===== config.mk =====
export PLATFORM = asap7
export DESIGN_NAME = bram_port_arbiter_flat
export DESIGN_NICKNAME = d
export VERILOG_FILES = /design/src/rtl/bram_port_arbiter_if.sv /design/src/rtl/bram_port_arbiter.sv /design/src/flat_wrapper.sv
export SDC_FILE = /design/constraint.sdc
export NUM_CORES = 1
export LEC_CHECK = 0
export ABC_AREA = 1
export ABC_CLOCK_PERIOD_IN_PS = 362
export BUFFER_PORTS_ARGS = -buffer_cell BUFx4_ASAP7_75t_R
export CAP_MARGIN = 20
export CORE_ASPECT_RATIO = 0.9
export CORE_MARGIN = 2.5
export CORE_UTILIZATION = 38
export CORNER = WC
export CTS_BUF_LIST = BUFx8_ASAP7_75t_R
export DETAILED_ROUTE_END_ITERATION = 8
export PLACE_DENSITY = 0.91
export SLEW_MARGIN = 20
export SYNTH_ARGS = -nofsm -noshare
export SYNTH_HDL_FRONTEND = slang
export SYNTH_SLANG_ARGS = --single-unit

===== constraint.sdc =====
# times in ps, capacitances in fF
create_clock -name clk -period 362 [get_ports clk]
set_input_delay 72.4 -clock clk [delete_from_list [all_inputs] [get_ports clk]]
set_output_delay 72.4 -clock clk [all_outputs]
set_load 5 [all_outputs]

===== src/rtl/bram_port_arbiter_if.sv =====
// Requester, clear-control and single-port BRAM signals shared by the arbiter and its environment.
// slave is the arbiter's view; master is the requester/memory side.
interface bram_port_arbiter_if #(
    parameter int ADDR_W = 11,
    parameter int DATA_W = 16
);
    logic              clr;
    logic              req_a;
    logic              req_b;
    logic              we_a;
    logic              we_b;
    logic [ADDR_W-1:0] addr_a;
    logic [ADDR_W-1:0] addr_b;
    logic [DATA_W-1:0] din_a;
    logic [DATA_W-1:0] din_b;
    logic              gnt_a;
    logic              gnt_b;
    logic              rvalid_a;
    logic              rvalid_b;
    logic [DATA_W-1:0] rdata_a;
    logic [DATA_W-1:0] rdata_b;
    logic              busy;
    logic [ADDR_W-1:0] mem_addr;
    logic              mem_we;
    logic [DATA_W-1:0] mem_din;
    logic [DATA_W-1:0] mem_dout;

    modport slave (
        input  clr, req_a, req_b, we_a, we_b, addr_a, addr_b, din_a, din_b, mem_dout,
        output gnt_a, gnt_b, rvalid_a, rvalid_b, rdata_a, rdata_b, busy,
        mem_addr, mem_we, mem_din
    );

    modport master (
        output clr, req_a, req_b, we_a, we_b, addr_a, addr_b, din_a, din_b, mem_dout,
        input  gnt_a, gnt_b, rvalid_a, rvalid_b, rdata_a, rdata_b, busy,
        mem_addr, mem_we, mem_din
    );
endinterface


===== src/rtl/bram_port_arbiter.sv =====
// Two-requester round-robin arbiter in front of a single-port BRAM, with a
// full-memory zero clear after reset and on every clr pulse.
module bram_port_arbiter #(
    parameter int ADDR_W = 11,
    parameter int DATA_W = 16
) (
    input logic               clk,
    input logic               rst,
    bram_port_arbiter_if.slave bus
);
    typedef enum logic {CLEAR, RUN} state_t;

    localparam logic [ADDR_W:0] CLR_LAST = {1'b0, {ADDR_W{1'b1}}};

    state_t            state;
    logic [ADDR_W:0]   clr_cnt;
    logic              last_b;
    logic              rvalid_a_q;
    logic              rvalid_b_q;
    logic              arb_en;
    logic              grant_a;
    logic              grant_b;
    logic [ADDR_W-1:0] m_addr;
    logic              m_we;
    logic [DATA_W-1:0] m_din;

    // clr beats any request in the same cycle; reset is synchronous, so gate
    // the grant path with rst directly to keep outputs quiet while it is held.
    always_comb begin
        arb_en  = (state == RUN) && !rst && !bus.clr;
        grant_a = arb_en && bus.req_a && (!bus.req_b || last_b);
        grant_b = arb_en && bus.req_b && (!bus.req_a || !last_b);
    end

    always_comb begin
        m_addr = '0;
        m_we   = 1'b0;
        m_din  = '0;
        if (!rst && state == CLEAR) begin
            m_addr = clr_cnt[ADDR_W-1:0];
            m_we   = 1'b1;
        end else if (grant_a) begin
            m_addr = bus.addr_a;
            m_we   = bus.we_a;
            m_din  = bus.din_a;
        end else if (grant_b) begin
            m_addr = bus.addr_b;
            m_we   = bus.we_b;
            m_din  = bus.din_b;
        end
    end

    always_ff @(posedge clk) begin
        if (rst) begin
            state      <= CLEAR;
            clr_cnt    <= '0;
            last_b     <= 1'b1;
            rvalid_a_q <= 1'b0;
            rvalid_b_q <= 1'b0;
        end else begin
            rvalid_a_q <= grant_a && !bus.we_a;
            rvalid_b_q <= grant_b && !bus.we_b;
            if (grant_a)
                last_b <= 1'b0;
            else if (grant_b)
                last_b <= 1'b1;
            case (state)
                CLEAR: begin
                    clr_cnt <= clr_cnt + 1'b1;
                    if (clr_cnt == CLR_LAST)
                        state <= RUN;
                end
                RUN: begin
                    if (bus.clr) begin
                        state   <= CLEAR;
                        clr_cnt <= '0;
                    end
                end
                default: state <= CLEAR;
            endcase
        end
    end

    assign bus.gnt_a    = grant_a;
    assign bus.gnt_b    = grant_b;
    assign bus.busy     = rst || (state == CLEAR);
    assign bus.rvalid_a = rvalid_a_q && !rst;
    assign bus.rvalid_b = rvalid_b_q && !rst;
    assign bus.rdata_a  = bus.mem_dout;
    assign bus.rdata_b  = bus.mem_dout;
    assign bus.mem_addr = m_addr;
    assign bus.mem_we   = m_we;
    assign bus.mem_din  = m_din;
endmodule


===== src/flat_wrapper.sv =====
// flat-port wrapper written by rule: the top's interface ports become plain ports
module bram_port_arbiter_flat 
#(
    parameter int ADDR_W = 11,
    parameter int DATA_W = 16
)
  (clk, rst, bus_clr, bus_req_a, bus_req_b, bus_we_a, bus_we_b, bus_addr_a, bus_addr_b, bus_din_a, bus_din_b, bus_mem_dout, bus_gnt_a, bus_gnt_b, bus_rvalid_a, bus_rvalid_b, bus_rdata_a, bus_rdata_b, bus_busy, bus_mem_addr, bus_mem_we, bus_mem_din);
  bram_port_arbiter_if #(.ADDR_W(ADDR_W), .DATA_W(DATA_W)) bus_i ();
  input logic clk;
  input logic rst;
  input wire logic [$bits(bus_i.clr)-1:0] bus_clr;
  input wire logic [$bits(bus_i.req_a)-1:0] bus_req_a;
  input wire logic [$bits(bus_i.req_b)-1:0] bus_req_b;
  input wire logic [$bits(bus_i.we_a)-1:0] bus_we_a;
  input wire logic [$bits(bus_i.we_b)-1:0] bus_we_b;
  input wire logic [$bits(bus_i.addr_a)-1:0] bus_addr_a;
  input wire logic [$bits(bus_i.addr_b)-1:0] bus_addr_b;
  input wire logic [$bits(bus_i.din_a)-1:0] bus_din_a;
  input wire logic [$bits(bus_i.din_b)-1:0] bus_din_b;
  input wire logic [$bits(bus_i.mem_dout)-1:0] bus_mem_dout;
  output wire logic [$bits(bus_i.gnt_a)-1:0] bus_gnt_a;
  output wire logic [$bits(bus_i.gnt_b)-1:0] bus_gnt_b;
  output wire logic [$bits(bus_i.rvalid_a)-1:0] bus_rvalid_a;
  output wire logic [$bits(bus_i.rvalid_b)-1:0] bus_rvalid_b;
  output wire logic [$bits(bus_i.rdata_a)-1:0] bus_rdata_a;
  output wire logic [$bits(bus_i.rdata_b)-1:0] bus_rdata_b;
  output wire logic [$bits(bus_i.busy)-1:0] bus_busy;
  output wire logic [$bits(bus_i.mem_addr)-1:0] bus_mem_addr;
  output wire logic [$bits(bus_i.mem_we)-1:0] bus_mem_we;
  output wire logic [$bits(bus_i.mem_din)-1:0] bus_mem_din;
  assign bus_i.clr = bus_clr;
  assign bus_i.req_a = bus_req_a;
  assign bus_i.req_b = bus_req_b;
  assign bus_i.we_a = bus_we_a;
  assign bus_i.we_b = bus_we_b;
  assign bus_i.addr_a = bus_addr_a;
  assign bus_i.addr_b = bus_addr_b;
  assign bus_i.din_a = bus_din_a;
  assign bus_i.din_b = bus_din_b;
  assign bus_i.mem_dout = bus_mem_dout;
  assign bus_gnt_a = bus_i.gnt_a;
  assign bus_gnt_b = bus_i.gnt_b;
  assign bus_rvalid_a = bus_i.rvalid_a;
  assign bus_rvalid_b = bus_i.rvalid_b;
  assign bus_rdata_a = bus_i.rdata_a;
  assign bus_rdata_b = bus_i.rdata_b;
  assign bus_busy = bus_i.busy;
  assign bus_mem_addr = bus_i.mem_addr;
  assign bus_mem_we = bus_i.mem_we;
  assign bus_mem_din = bus_i.mem_din;
  bram_port_arbiter #(.ADDR_W(ADDR_W), .DATA_W(DATA_W)) u_core (.clk(clk), .rst(rst), .bus(bus_i));
endmodule

== After elaboration in Yosys (flattened, before gate mapping) ==
Index checks and enable logic that the tools add are counted.

* Muxes and demuxes: 16
* Bitwise operators: 1
* Add/subtract/negate cells: 1
* Equality and inequality tests: 2
* Reduce and logical (&&, ||, !) cells: 22

{| class="wikitable"
|+ Operators with widths
! cell !! number
|-
| 16-bit two-way mux || 3
|-
| 11-bit two-way mux || 3
|-
| 12-bit one-hot mux with 2 select lines || 1
|-
| 12-bit by 1-bit adder with 12-bit output, second input constant || 1
|-
| 12-bit by 11-bit equality test with 1-bit output, second input constant || 1
|-
| 12-bit two-way mux || 1
|-
| 1-bit logical AND || 11
|-
| 1-bit logical NOT || 7
|-
| 1-bit two-way mux || 7
|-
| 1-bit logical OR || 3
|-
| 2-bit != test, second input constant || 1
|-
| 1-bit one-hot mux with 2 select lines || 1
|-
| 2-bit nonzero test || 1
|-
| 1-bit inverter || 1
|}

* Output and inout bits: 65
* Bits of input ports: 77
* Logic and storage cells: 47
* Register bits after elaboration: 16

== Longest topological paths before layout ==
* Depth after elaboration: 8
* Gate-level depth with buffers: 7
* Depth with buffers taken out: 6

== Worst setup path before layout ==
Ideal clock, no wire load.

* Kind: reg2out
* Start point: reg u_core.state
* End point: out bus_mem_addr[1]
* Data arrival time: 324.6 ps
* Buffers on the path: 2
* Setup slack: -35.0 ps
* Cell stages (with the launch flop): 7
* Data required time: 289.6 ps
* Cells stage by stage: DFFHQNx1 > BUFx6f > NOR2x2 > AND2x4 > BUFx3 > AND3x1 > OR3x1

* Word-level cells in the longest chain between the ends: 7
* Elaborated cells on any way between the ends: 11
* Those cells by class: mux (3); bitwise (1); reduce/logical (7)

{| class="wikitable"
|+ Ends and longest elaborated chain
! element !! line !! source
|-
| start, declared || bram_port_arbiter.sv:15 || <nowiki>state_t state;</nowiki>
|-
| start signal, assigned || bram_port_arbiter.sv:55 || <nowiki>state <= CLEAR;</nowiki>
|-
| start signal, assigned || bram_port_arbiter.sv:71 || <nowiki>state <= RUN;</nowiki>
|-
| start signal, assigned || bram_port_arbiter.sv:75 || <nowiki>state <= CLEAR;</nowiki>
|-
| 1-bit logical AND (2 in series) || bram_port_arbiter.sv:30 || <nowiki>arb_en = (state == RUN) && !rst && !bus.clr;</nowiki>
|-
| 1-bit logical AND (2 in series) || bram_port_arbiter.sv:32 || <nowiki>grant_b = arb_en && bus.req_b && (!bus.req_a || !last_b);</nowiki>
|-
| 11-bit two-way mux || bram_port_arbiter.sv:46 || <nowiki>end else if (grant_b) begin</nowiki>
|-
| 11-bit two-way mux || bram_port_arbiter.sv:42 || <nowiki>end else if (grant_a) begin</nowiki>
|-
| 11-bit two-way mux (*) || bram_port_arbiter.sv:39 || <nowiki>if (!rst && state == CLEAR) begin</nowiki>
|-
| end, declared || flat_wrapper.sv:28 || <nowiki>output wire logic [$bits(bus_i.mem_addr)-1:0] bus_mem_addr;</nowiki>
|}

Every way passes the cells marked *; elsewhere a longest branch is shown, timed or not.

== Worst setup path after layout ==
* Start point: reg u_core.last_b
* End point: out bus_mem_din[14]

* Word-level cells in the longest chain between the ends: 6
* Elaborated cells on any way between the ends: 8
* Those cells by class: mux (3); reduce/logical (5)

{| class="wikitable"
|+ Ends and longest elaborated chain
! element !! line !! source
|-
| start, declared || bram_port_arbiter.sv:17 || <nowiki>logic last_b;</nowiki>
|-
| start signal, assigned || bram_port_arbiter.sv:57 || <nowiki>last_b <= 1'b1;</nowiki>
|-
| start signal, assigned || bram_port_arbiter.sv:64 || <nowiki>last_b <= 1'b0;</nowiki>
|-
| start signal, assigned || bram_port_arbiter.sv:66 || <nowiki>last_b <= 1'b1;</nowiki>
|-
| 1-bit logical NOT || bram_port_arbiter.sv:32 ||
|-
| 1-bit logical OR || bram_port_arbiter.sv:32 ||
|-
| 1-bit logical AND || bram_port_arbiter.sv:32 ||
|-
| 16-bit two-way mux || bram_port_arbiter.sv:46 ||
|-
| 16-bit two-way mux (*) || bram_port_arbiter.sv:42 ||
|-
| 16-bit two-way mux (*) || bram_port_arbiter.sv:39 ||
|-
| end, declared || flat_wrapper.sv:30 || <nowiki>output wire logic [$bits(bus_i.mem_din)-1:0] bus_mem_din;</nowiki>
|}

Marks and branches as above.

==> results.tsv <==
stage	metric	value	unit
floorplan	die_w	13.20	um
clock_tree	clk_pin_slew	21	ps
setup_path	crit_path_frequent_cell	BUFx6f	
clock_tree	cts_tree	done	
floorplan	die_y	12.38	um
synthesis	ys_warn_count	1	
timing	drv_slew	0	
placed_design	preCtsSetupSlack	-50.05	ps
clock_tree	cts_sinks	16	
clock_tree	cts_made_buffers	3	
power	pwr-share-comb	24.1	%
clock_tree	clock_path_buffers	2	
run	cap_violations	0	
route	via_per_inst	7.214	
global_route	grt_util_m2	12.21	%
setup_path	path_class	register to output pin	
power	netSwitchingPower	0.02547	mW
route	num_vias	2662	
placed_design	place.gp.congestion	0.5502	
floorplan	num_io_pins	142	
timing	max_freq	2233	MHz
power	peakVddDrop	0.001604	V
power	powerDensity	2944	nW/um2
power	seq_power_share	37.4	%
timing	final.setup_skew	1.992	ps
route	drtIter0Drc	56	
global_route	first_global_vias	2528	
timing	min_period	447.9	ps
timing	hold_ws	33.35	ps
global_route	grt.m4_usage	2.926	%
layout	nNetsFinal	395	
placed_design	port_buffers	93	
timing	rsz0062_at_grt	yes	
timing	relSlewSlack	76.80	%
placed_design	dp_hpwl	673.5	um
synthesis	avgSynthCellArea	0.1070	um2
global_route	grt_max_degree	17	
timing	fin_tns_setup	-2360	ps
route	wl_per_cell	2.862	um
synthesis	synthDistinctLibCells	26	
status	status	finished with violations	
clock_tree	clock_latency	62	ps
layout	diodes	0	
status	violations	setup timing	
synthesis	syn-cell-area	23.01	um2
global_route	grt_busiest_layer	M3	
layout	syn2layout_area_growth	68.70	%
global_route	m3_usage	14.53	%
setup_path	slowest_stage	DFFHQNx1	
synthesis	ys_seq_elements	16	
timing	hold_viol_final	0	
setup_path	path_cells	INVx2 -> BUFx6f -> OA21x2 -> AND2x4 -> AO22x2 -> BUFx6f	
setup_path	path_max_fanout	8	
min_path	holdCritPathClass	input pin to register	
power	swShare	22.29	%
route	routed_wl	1056	um
power	internal-power	0.08799	mW
setup_path	cp-end-kind	output pin	
clock_tree	cts_htree_levels	1	
floorplan	core.rowCount	26	
synthesis	ys_seq_area_share	20.28	%
route	first_pass_iters	6	
power	p_clk_share	38.5	%
synthesis	netlist_instances	215	
timing	worstMarginPinSlew	74.24	ps
floorplan	fp.coreArea	57.24	um2
setup_path	cp_data_required_time	290	ps
setup_path	start_kind	register	
timing	setup-violations-final	32	
global_route	grt_pass1_wl	1497	um
synthesis	syn-num-nets	292	
timing	finalCritPeriodShare	123.7	%
setup_path	cp.arrival	375	ps
setup_path	max_stage_delay	86	ps
floorplan	dieArea	163.4	um2
clock_tree	cts_hold_buffers	0	
layout	drive_gt1_share	61.83	%
global_route	overflow	0	
route	drcViolationCount	0	
timing	fin_ws	-85.89	ps
power	p_leak	799.4	nW
floorplan	start_util	40.19	%
route	ant_nets	0	
clock_tree	cts_root_buf	BUFx8	
global_route	track_usage	7.302	%
power by group through the flow:
stage	Clock, mW	Sequential, mW	Combinational (mW)
final	0.0440	0.0427	0.0276
after global routing	0.0452	0.0427	0.0282
after CTS	0.0434	0.0426	0.0267
after detailed placement	0	0.0439	0.0241
after global placement	0	0.0439	0.0239
after floorplan	0	0.0439	0.0204
cells in the mapped netlist:
master,instances,share of area [%]
DFFHQNx1,16,20
BUFx6f,2,1.3
AOI21x1,6,3.0
INVx1,18,3.4
BUFx2,35,11
AO32x1,1,0.51
OA21x2,7,3.1
OAI21x1,3,1.5
NOR2x1,14,5.3
AND2x2,4,1.5
AO22x2,9,5.7
NAND2x1,11,4.2
AND3x1,39,15
NAND2x2,1,0.63
BUFx3,4,1.5
NOR2x2,1,0.63
AO22x1,8,4.6
OR2x2,2,0.76
AND2x4,3,1.9
NAND3x1,2,1.4
OR3x1,12,4.6
NOR3x1,4,2.8
BUFx4f,2,1.0
INVx2,2,0.51
AOI221x1,1,0.89
AO21x1,8,3.0
per-stage QoR:
stage	util [%]	instances	power, mW	area [um2]
2_1_floorplan	-	215	0.06426	23.56
3_3_place_gp	56.19	335	0.06781	32.16
3_5_place_dp	56.19	335	0.06802	32.16
4_1_cts	67.24	367	0.1128	38.49
5_1_grt	67.80	369	0.1161	38.81
6_report	67.80	369	0.1143	38.81
state kept, by name (all words and copies together) (netlist names):
name / flops
u_core.last_b: 1
u_core.state: 1
u_core.rvalid_b_q: 1
u_core.clr_cnt: 12
u_core.rvalid_a_q: 1
logic make-up (layout without fill, tap and decap cells):
family	after synthesis	count (layout)	share of synthesized area, %
simple gates	93	101	38.53
buf+inv	63	155	18.82
compound gates	43	45	22.37
flops	16	16	20.28
final cells by class:
type | count | area [um2]
well taps | 52 | 1.516
repair buffers | 131 | 15.21
fillers | 241 | 18.43
inverters | 20 | 0.9769
multi-input cells | 146 | 15.75
flip-flops and latches | 16 | 4.666
clock buffers | 4 | 0.6998
critical path: cells and delay by family (launching register included):
family | cells | cell delay, ps
AO/OA/AOI/OAI | 2 | 97
buffers and inverters | 3 | 82
flip-flops | 1 | 86
AND/OR/NAND/NOR | 1 | 45
repair_timing:
item / in CTS / in global routing
gates cloned: 11 / 0
pin swaps: 23 / 28
hold endpoints to repair: 0 / 0
setup buffers: 17 / 3
setup endpoints to repair: 32 / 35
gates resized for setup: 111 / 4
cells in the final DEF (no fill, tap or decap), types with 4 or more instances in the layout:
master,synthesis,final
INVx1,18,16
BUFx8,0,4
BUFx4,0,63
NOR3x1,4,4
AO22x2,9,16
AO21x1,8,8
BUFx3,4,5
OA21x2,7,9
AND2x2,4,4
BUFx2,35,16
BUFx6f,2,43
AND2x4,3,10
OR3x2,0,12
AOI21x1,6,6
DFFHQNx1,16,16
NOR2x1,14,14
NAND2x1,11,10
AND3x1,39,39
path summary, 6_finish.rpt:
| path | start | endpoint | slack, ps | depth (start not counted) |
|---|---|---|---|---|
| setup / recovery | u_core.last_b | bus_mem_din[14] | -86 | 6 |
| hold / removal | bus_we_b | u_core.rvalid_b_q | 33 | 2 |
| setup reg to reg | u_core.last_b | u_core.last_b | -3 | 8 |
| hold reg to reg | u_core.clr_cnt[11] | u_core.clr_cnt[11] | 108 | 2 |
routing by layer:
layer | up-vias | wire [um]
M3 | 301 | 465
M2 | 1286 | 269
M5 | 12 | 173
M7 | - | 0
M4 | 145 | 144
M6 | 0 | 3
M1 | 918 | -
(Power assumes the default switching activity.)
